===== config.mk =====
export PLATFORM = ihp-sg13g2
export DESIGN_NAME = spi_shifter
export DESIGN_NICKNAME = d
export VERILOG_FILES = /design/src/rtl/spi_pkg.sv /design/src/rtl/spi_half_tick.sv /design/src/rtl/spi_shifter.sv
export SDC_FILE = /design/constraint.sdc
export NUM_CORES = 1
export LEC_CHECK = 0
export BUFFER_PORTS_ARGS = -buffer_cell sg13g2_buf_4
export CAP_MARGIN = 10
export CORE_ASPECT_RATIO = 1.5
export CORE_MARGIN = 20
export CORE_UTILIZATION = 53
export CTS_CLUSTER_DIAMETER = 150
export DETAILED_ROUTE_END_ITERATION = 10
export HOLD_SLACK_MARGIN = 0.15
export PLACE_DENSITY = 0.83
export SYNTH_ARGS = -nofsm -noshare
export SYNTH_HDL_FRONTEND = slang
export SYNTH_SLANG_ARGS = --single-unit

===== constraint.sdc =====
create_clock -name wb_clk_i -period 1.25 [get_ports wb_clk_i]
set_input_delay 0.1875 -clock wb_clk_i [delete_from_list [all_inputs] [get_ports wb_clk_i]]
set_output_delay 0.1875 -clock wb_clk_i [all_outputs]
set_load 0.05 [all_outputs]

===== src/rtl/spi_pkg.sv =====
// Shared types and constants for the SPI master shift engine.
package spi_pkg;

    localparam int SPI_BITS  = 8;
    localparam int SPI_EDGES = 2 * SPI_BITS;

    typedef enum logic {
        IDLE = 1'b0,
        XFER = 1'b1
    } spi_state_t;

    // SPI mode: bit1 = CPOL (idle level of SCK), bit0 = CPHA (sampling phase)
    typedef logic [1:0] spi_mode_t;

    localparam spi_mode_t MODE0 = 2'b00;
    localparam spi_mode_t MODE1 = 2'b01;
    localparam spi_mode_t MODE2 = 2'b10;
    localparam spi_mode_t MODE3 = 2'b11;

endpackage


===== src/rtl/spi_half_tick.sv =====
// Loadable down-counter that emits a one-cycle tick every D+1 cycles while
// enabled. The reload value is captured on load so the caller may change its
// divider input freely afterwards.
module spi_half_tick #(
    parameter int DIV_WIDTH = 8
) (
    input  logic                 clk,
    input  logic                 reset,
    input  logic                 load_i,
    input  logic                 en_i,
    input  logic [DIV_WIDTH-1:0] div_i,
    output logic                 tick_o
);

    logic [DIV_WIDTH-1:0] cnt_q, cnt_d;
    logic [DIV_WIDTH-1:0] reload_q, reload_d;
    logic                 at_zero;

    // Next count: load the divider, otherwise count down and reload on zero
    always_comb begin
        cnt_d    = cnt_q;
        reload_d = reload_q;
        at_zero  = (cnt_q == '0);
        tick_o   = en_i && at_zero;
        if (load_i) begin
            cnt_d    = div_i;
            reload_d = div_i;
        end else if (en_i) begin
            cnt_d = at_zero ? reload_q : (cnt_q - DIV_WIDTH'(1));
        end
    end

    // Counter registers with synchronous reset
    always_ff @(posedge clk) begin
        if (reset) begin
            cnt_q    <= '0;
            reload_q <= '0;
        end else begin
            cnt_q    <= cnt_d;
            reload_q <= reload_d;
        end
    end

endmodule


===== src/rtl/spi_shifter.sv =====
// Byte-serial SPI master shift engine: generates SCK from a half-period
// divider, drives MOSI MSB first, samples MISO and returns the received byte
// with a one-cycle done pulse. Chip selects are handled elsewhere.
module spi_shifter
    import spi_pkg::*;
#(
    parameter int DIV_WIDTH = 8
) (
    input  logic                 wb_clk_i,
    input  logic                 wb_reset_i,
    input  logic                 start_i,
    input  logic [7:0]           tx_data_i,
    input  logic [1:0]           mode_i,
    input  logic [DIV_WIDTH-1:0] clk_div_i,
    output logic                 busy_o,
    output logic                 done_o,
    output logic [7:0]           rx_data_o,
    output logic                 spi_clk_o,
    output logic                 spi_mosi_o,
    input  logic                 spi_miso_i
);

    localparam int EDGE_W = $clog2(SPI_EDGES);

    spi_state_t          state_q, state_d;
    logic                busy_q, busy_d;
    logic                done_q, done_d;
    logic [SPI_BITS-1:0] rx_data_q, rx_data_d;
    logic                sck_q, sck_d;
    logic                mosi_q, mosi_d;
    logic                cpha_q, cpha_d;
    logic [SPI_BITS-1:0] tx_shift_q, tx_shift_d;
    logic [SPI_BITS-1:0] rx_shift_q, rx_shift_d;
    logic [EDGE_W-1:0]   edge_cnt_q, edge_cnt_d;

    logic                accept;
    logic                xfer_active;
    logic                tick;
    logic                leading;
    logic                sample_edge;
    logic                last_edge;
    logic [SPI_BITS-1:0] rx_next;

    assign xfer_active = (state_q == XFER);

    spi_half_tick #(
        .DIV_WIDTH (DIV_WIDTH)
    ) u_half_tick (
        .clk    (wb_clk_i),
        .reset  (wb_reset_i),
        .load_i (accept),
        .en_i   (xfer_active),
        .div_i  (clk_div_i),
        .tick_o (tick)
    );

    // Transfer sequencing: accept a request, toggle SCK on every tick, shift
    // MOSI on the launch edges and MISO on the sampling edges, finish on edge 16
    always_comb begin
        state_d     = state_q;
        busy_d      = busy_q;
        done_d      = 1'b0;
        rx_data_d   = rx_data_q;
        sck_d       = sck_q;
        mosi_d      = mosi_q;
        cpha_d      = cpha_q;
        tx_shift_d  = tx_shift_q;
        rx_shift_d  = rx_shift_q;
        edge_cnt_d  = edge_cnt_q;
        accept      = 1'b0;
        leading     = ~edge_cnt_q[0];
        sample_edge = leading ^ cpha_q;
        last_edge   = (edge_cnt_q == EDGE_W'(SPI_EDGES - 1));
        rx_next     = sample_edge ? {rx_shift_q[SPI_BITS-2:0], spi_miso_i} : rx_shift_q;

        case (state_q)
            IDLE: begin
                sck_d  = mode_i[1];
                mosi_d = 1'b0;
                busy_d = 1'b0;
                if (start_i) begin
                    accept     = 1'b1;
                    state_d    = XFER;
                    busy_d     = 1'b1;
                    cpha_d     = mode_i[0];
                    rx_shift_d = '0;
                    edge_cnt_d = '0;
                    // CPHA=0 puts the MSB out immediately, so the shifter
                    // already holds the next bit for the first trailing edge
                    if (mode_i[0]) begin
                        tx_shift_d = tx_data_i;
                        mosi_d     = 1'b0;
                    end else begin
                        tx_shift_d = {tx_data_i[SPI_BITS-2:0], 1'b0};
                        mosi_d     = tx_data_i[SPI_BITS-1];
                    end
                end
            end
            XFER: begin
                if (tick) begin
                    sck_d      = ~sck_q;
                    edge_cnt_d = edge_cnt_q + EDGE_W'(1);
                    rx_shift_d = rx_next;
                    if (last_edge) begin
                        state_d   = IDLE;
                        busy_d    = 1'b0;
                        done_d    = 1'b1;
                        rx_data_d = rx_next;
                        mosi_d    = 1'b0;
                    end else if (leading == cpha_q) begin
                        mosi_d     = tx_shift_q[SPI_BITS-1];
                        tx_shift_d = {tx_shift_q[SPI_BITS-2:0], 1'b0};
                    end
                end
            end
            default: state_d = IDLE;
        endcase
    end

    // State and registered outputs, synchronous reset aborts any transfer
    always_ff @(posedge wb_clk_i) begin
        if (wb_reset_i) begin
            state_q    <= IDLE;
            busy_q     <= 1'b0;
            done_q     <= 1'b0;
            rx_data_q  <= '0;
            sck_q      <= 1'b0;
            mosi_q     <= 1'b0;
            cpha_q     <= 1'b0;
            tx_shift_q <= '0;
            rx_shift_q <= '0;
            edge_cnt_q <= '0;
        end else begin
            state_q    <= state_d;
            busy_q     <= busy_d;
            done_q     <= done_d;
            rx_data_q  <= rx_data_d;
            sck_q      <= sck_d;
            mosi_q     <= mosi_d;
            cpha_q     <= cpha_d;
            tx_shift_q <= tx_shift_d;
            rx_shift_q <= rx_shift_d;
            edge_cnt_q <= edge_cnt_d;
        end
    end

    assign busy_o     = busy_q;
    assign done_o     = done_q;
    assign rx_data_o  = rx_data_q;
    assign spi_clk_o  = sck_q;
    assign spi_mosi_o = mosi_q;

endmodule


==> results of run 1 <==
## sequential cells by signal, indices dropped and copies added, names as in the netlist, 4 cells and up
signal                count
edge_cnt_q                4
rx_data_o                 8
rx_shift_q                8
tx_shift_q                8
u_half_tick.cnt_q         8
u_half_tick.reload_q      8
## per-layer routing
metal | part of all wire [%] | wire, um
Metal2 | 61 | 5520
Metal3 | 36 | 3250
Metal4 | 3.3 | 297
Metal5 | 0 | 0
## area by class of cell
type | instances | area [um^2]
Fill cell | 474 | 2960
Timing Repair Buffer | 83 | 974
Clock inverter | 6 | 32.7
Multi-Input combinational cell | 220 | 2300
Inverter | 24 | 131
Tie cell | 50 | 363
Sequential cell | 50 | 2450
Clock buffer | 9 | 131
## cells in the mapped netlist (3+ instances only)
cell,number
a21o_1,3
a21oi_1,32
a221oi_1,3
and2_1,4
buf_1,14
buf_2,4
dfrbpq_1,50
inv_1,24
mux2_1,26
nand2_1,39
nand2b_1,7
nand3_1,23
nand3b_1,3
nand4_1,3
nor2_1,12
nor2b_1,11
nor3_1,8
o21ai_1,27
## logic make-up (layout without fill, tap and decap cells)
kind of cell / after synthesis / after routing / share of synthesized area (%)
simple gates: 122 / 122 / 21.7
compound gates: 68 / 68 / 12.8
flops: 50 / 50 / 48.1
buf+inv: 46 / 122 / 6.77
mux: 27 / 27 / 9.65
xor+xnor: 3 / 3 / 0.855
other cells: 1 / 50 / 0.142
## through the flow
| stage | TNS, ps | instance area [um^2] | hold WS [ps] | util [%] |
|---|---|---|---|---|
| 2_1_floorplan | 0 | 5450 | 275 | - |
| 3_3_place_gp | 0 | 5990 | 287 | 64.2 |
| 3_5_place_dp | 0 | 5990 | 291 | 64.2 |
| 4_1_cts | 0 | 6340 | 215 | 67.9 |
| 5_1_grt | -2.17 | 6380 | 207 | 68.3 |
| 6_report | 0 | 6380 | 227 | 68.3 |
## timing repair
| item | 4_1_cts | 5_1_grt |
|---|---|---|
| hold buffers | 11 | 0 |
| endpoints found under the hold margin | 12 | 0 |
| gates resized for setup | 0 | 5 |
| endpoints found under the setup margin | 0 | 19 |
| setup buffers | 0 | 2 |
## worst min-delay path, stage by stage
cell and delay (ps):
buf_4 100, nor2_1 70, nor2_1 50
## cell usage in the layout (no fill, tap or decap), types with 2 or more instances in the layout
cell / n
and2_1: 4
buf_4: 43
or4_1: 2
dlygate4sd3_1: 11
nand4_1: 3
buf_1: 32
nand2b_1: 7
nand2_1: 39
nor4_2: 2
a22oi_1: 2
a21o_1: 3
nand3_1: 23
dfrbpq_1: 50
xnor2_1: 2
nor2_1: 12
mux2_1: 26
nor3_1: 7
and4_1: 2
inv_1: 30
nand3b_1: 3
tiehi: 50
o21ai_1: 27
a21oi_1: 32
a221oi_1: 3
buf_2: 5
or3_1: 2
nor3_2: 2
nor2b_1: 11
## where the power goes
group | total [W] | internal [W] | switching, W
combinational | 0.000443 | 0.000213 | 0.000231
sequential | 0.00227 | 0.00224 | 0.0000378
clock | 0.000633 | 0.000280 | 0.000353
total | 0.00335 | 0.00273 | 0.000621
## path summary, 6_finish.rpt
kind,start,end,slack (ps),depth (start not counted)
min reg2reg,rx_shift_q[7],rx_shift_q[7],300,2
max reg2reg,u_half_tick.cnt_q[1],rx_data_o[1],50,5
max,u_half_tick.cnt_q[1],rx_data_o[1],50,5
min,start_i,state_q,230,3
==> flow_metrics.tcl, run 1 <==
set metrics [dict create \
    clk_pin_slew_worst_paths_ps 50 \
    setup_violations 0 \
    arrival_ps 1310 \
    ys_seq_area_share_pct 48.1 \
    clock-sinks 50 \
    drt_iter0_drc 118 \
    clk_latency_ps 240 \
    crit_fanout 8 \
    drive_above_1_share_pct 12.7 \
    worst-setup-path-type "reg -> reg" \
    yosys.cell_types.count 34 \
    finalHoldViolations 0 \
    diodes 0 \
    synth_top_area_share_pct 48.1 \
    start_util_pct 54.6 \
    p_leak_nw 216 \
    synth_cells 317 \
    metal2_usage_pct 20.3 \
    synth_top_area_cell "dfrbpq_1" \
    die_h_um 160 \
    die_area_um2 19200 \
    nWellTaps 0 \
    die_w_um 120 \
    cts_tree "built" \
    layout.cells.non_filler 442 \
    post-route-min-period_ps 1200 \
    tightest_slew_ps 330 \
    cpLargestDelayFamily "simple AND/OR/NAND/NOR gates" \
    rsz0062_at_grt "true" \
    finClkSkew_ps 6.54 \
    avgSynthCellArea_um2 16.1 \
    groute.usage.overall_pct 6.86 \
    grtUsagemetal3_pct 8.53 \
    power.density_nw_per_um2 525 \
    p_total_w 0.00335 \
    grt.metal4_usage_pct 0 \
    hpwl_mm 7.23 \
    syn_to_final_growth_pct 25.2 \
    start_kind "flop" \
    hold_class "in -> reg" \
    place.gp.congestion 0.480 \
    vias_per_cell 5.48 \
    core_area_um2 9340 \
    vias 2420 \
    antenna_found_initial 0 \
    io_pins 34 \
    cts_buffers 9 \
    ir_worst_vdd_v 0.00379 \
    synth_area_leaders "dfrbpq_1, mux2_1, a21oi_1" \
    yosys_warnings 1 \
    dp_cells 414 \
    grt_pass1_vias 2413 \
    final_nets 460 \
    crit_buf_inv 1 \
    ctsLongestPathBuffers 2 \
    ant_nets 0 \
    place_ws_ps 70.0 \
    drc 0 \
    io_buffer_count 33 \
    synth-main-ff-cell "dfrbpq_1" \
    cp_slowest_cell "or4_1" \
    path_cells "or4_1, nor3_2, a21o_1, buf_4, o21ai_1" \
    status "finished clean" \
    wl_mm 9.07 \
    wl_per_cell_um 20.5 \
    synth_seq_cells 50 \
    grt.overflow.total 0 \
    fmax_ghz 0.836 \
    drt-pass1-iter-count 6 \
    drv_fanout 0 \
    relSlewSlack_pct 86.8 \
    setup_slack_ps 53.5 \
    maxCapViolCount 0 \
    end_kind "flop" \
    grt_max_degree 9 \
    h-tree-depth 3 \
    netlist_area_um2 5090 \
    layout_worst_path_cycle_share_pct 95.7 \
    slew_viol_final 0 \
    grt_pass1_wl_mm 14.8 \
    cp_data_required_time_ps 1360 \
    root_buffer "buf_4" \
    max_stage_delay_ps 290 \
    row_count 31 \
    globalRoute.busiestLayer "Metal2" \
]
Power figures use the tool's default switching activity.
==> inputs of run 2 (changes only) <==
--- a/config.mk
+++ b/config.mk
@@ -14,6 +14,7 @@
 export DETAILED_ROUTE_END_ITERATION = 10
 export HOLD_SLACK_MARGIN = 0.15
 export PLACE_DENSITY = 0.83
+export SETUP_SLACK_MARGIN = 0.15
 export SYNTH_ARGS = -nofsm -noshare
 export SYNTH_HDL_FRONTEND = slang
 export SYNTH_SLANG_ARGS = --single-unit
==> run 2 against run 1 <==
  * Register-to-register slack better by 80 ps
  * Sequential cell count stayed put
  * Highest routed layer is now Metal5
  * Hold slack worse by 5.0 ps
  * First-iteration DRC count is 82% higher
  * Critical path depth stayed put
  * Largest power group unchanged
  * Utilization is 3.8 points higher
  * Via count is 6.3% higher
  * Sequential power hardly changed
  * Clock power is 2% higher
  * Clock-buffer cell count is 1 higher
  * Largest cell class unchanged
  * Combinational power is 26% higher
  * Die area stayed put
==> flow_metrics.tcl, run 2 (synthesis gave the netlist of run 1 again) <==
set metrics [dict create \
    ant_nets 0 \
    layout.cells.non_filler 461 \
    start_kind "flop" \
    crit_buf_inv 1 \
    drive_above_1_share_pct 19.3 \
    wl_per_cell_um 21.1 \
    power.density_nw_per_um2 516 \
    cts_tree "built" \
    diodes 0 \
    row_count 31 \
    die_h_um 160 \
    arrival_ps 1200 \
    finClkSkew_ps 7.52 \
    grt_pass1_vias 2453 \
    end_kind "flop" \
    io_pins 34 \
    route.metal3.wl_mm 3.40 \
    hold_class "in -> reg" \
    drt-pass1-iter-count 4 \
    p_total_w 0.00348 \
    syn_to_final_growth_pct 32.2 \
    vias_per_cell 5.58 \
    clock-sinks 50 \
    setup_violations 0 \
    clk_latency_ps 230 \
    grt_pass1_wl_mm 15.1 \
    ctsLongestPathBuffers 2 \
    max_stage_delay_ps 300 \
    final_common_cell "tiehi" \
    groute.usage.overall_pct 7.03 \
    layout_worst_path_cycle_share_pct 89.6 \
    cp_slowest_cell "or4_1" \
    cp_data_required_time_ps 1330 \
    die_w_um 120 \
    worst-r2r-setup-slack_ps 130 \
    dp_cells 416 \
    io_buffer_count 33 \
    cts_buffers 9 \
    status "finished clean" \
    path_cells "or4_1, buf_8, nor3_2, o21ai_1, a221oi_1" \
    worst-setup-path-type "reg -> reg" \
    route.metal4.wl_um 797 \
    place.gp.congestion 0.470 \
    antenna_found_initial 0 \
    hpwl_mm 7.23 \
    fmax_ghz 0.893 \
    clk_pin_slew_worst_paths_ps 50 \
    maxCapViolCount 0 \
    drv_fanout 0 \
    drc 0 \
    vias 2572 \
    post-route-min-period_ps 1120 \
    slew_viol_final 0 \
    wl_mm 9.72 \
    final_cell_mix "tiehi, dfrbpq_1, buf_4" \
    grt.overflow.total 0 \
    wl_metal2_mm 5.49 \
    die_area_um2 19200 \
    start_util_pct 54.6 \
    h-tree-depth 3 \
    grt_max_degree 9 \
    finalHoldViolations 0 \
    drt_iter0_drc 215 \
    cpLargestDelayFamily "simple AND/OR/NAND/NOR gates" \
    whs_ps 222 \
    relSlewSlack_pct 92.8 \
    p_leak_nw 209 \
    rsz0062_at_grt "true" \
    final_nets 478 \
    crit_fanout 4 \
    ir_worst_vdd_v 0.00516 \
    nWellTaps 0 \
    root_buffer "buf_4" \
    tightest_slew_ps 181 \
    core_area_um2 9340 \
]
## run 2: changes by cell type in the layout (fill, tap and decap cells not counted), sizes merged
cell | previous run | this run
buf | 81 | 100
## run 2: final timing paths
| check | to | cells past startpoint | from |
|---|---|---|---|
| worst min register to register | rx_data_o[3] | 2 | rx_data_o[3] |
| worst min-delay path | u_half_tick.cnt_q[6] | 4 | wb_reset_i |
| worst max-delay path | u_half_tick.cnt_q[5] | 5 | u_half_tick.cnt_q[0] |
| worst max register to register | u_half_tick.cnt_q[5] | 5 | u_half_tick.cnt_q[0] |
## run 2: repair_timing
| action | in CTS | in global routing |
|---|---|---|
| endpoints found under the hold margin | 14 | 0 |
| endpoints found under the setup margin | 41 | 42 |
| hold buffers | 11 | 0 |
| setup buffers | 11 | 7 |
| gates resized for setup | 7 | 24 |
| pin swaps | 9 | 13 |
## run 2: worst register-to-register path, delay by kind of cell (launching register included)
kind | cells | stage delay, ps
simple gates | 2 | 400
compound gates | 2 | 260
flops | 1 | 200
buf+inv | 1 | 120
## run 2: per-stage QoR
stage                     utilization (%)  instance area [um^2]  setup TNS, ps  setup slack (ps)
after floorplan                         -                  5460              0              76.5
after global placement               64.8                  6050              0              28.4
after detailed placement             64.8                  6050          -2.48             -2.48
after CTS                            70.3                  6570              0               132
after global routing                 72.1                  6730              0              41.1
final                                72.1                  6730              0               130
## run 2: final cells by class
cell class | instances | area [um^2]
Inverter | 24 | 131
Fill cell | 414 | 2600
Tie cell | 50 | 363
Clock buffer | 10 | 138
Timing Repair Buffer | 101 | 1260
Multi-Input combinational cell | 220 | 2340
Sequential cell | 50 | 2460
Clock inverter | 6 | 32.7
## run 2: power breakdown
group	switching, W	total [W]	internal, W
Sequential	0.0000319	0.00227	0.00224
Clock	0.000355	0.000644	0.000289
Combinational	0.000273	0.000560	0.000287
Total	0.000660	0.00348	0.00282
## run 2: per-layer routing
| layer | share of wire, % | track usage [%] | vias to the layer above |
|---|---|---|---|
| Metal1 | - | - | 1355 |
| Metal2 | 56 | 21.0 | 1114 |
| Metal3 | 35 | 8.49 | 101 |
| Metal4 | 8.2 | 0.122 | 2 |
| Metal5 | 0.32 | 0 | - |
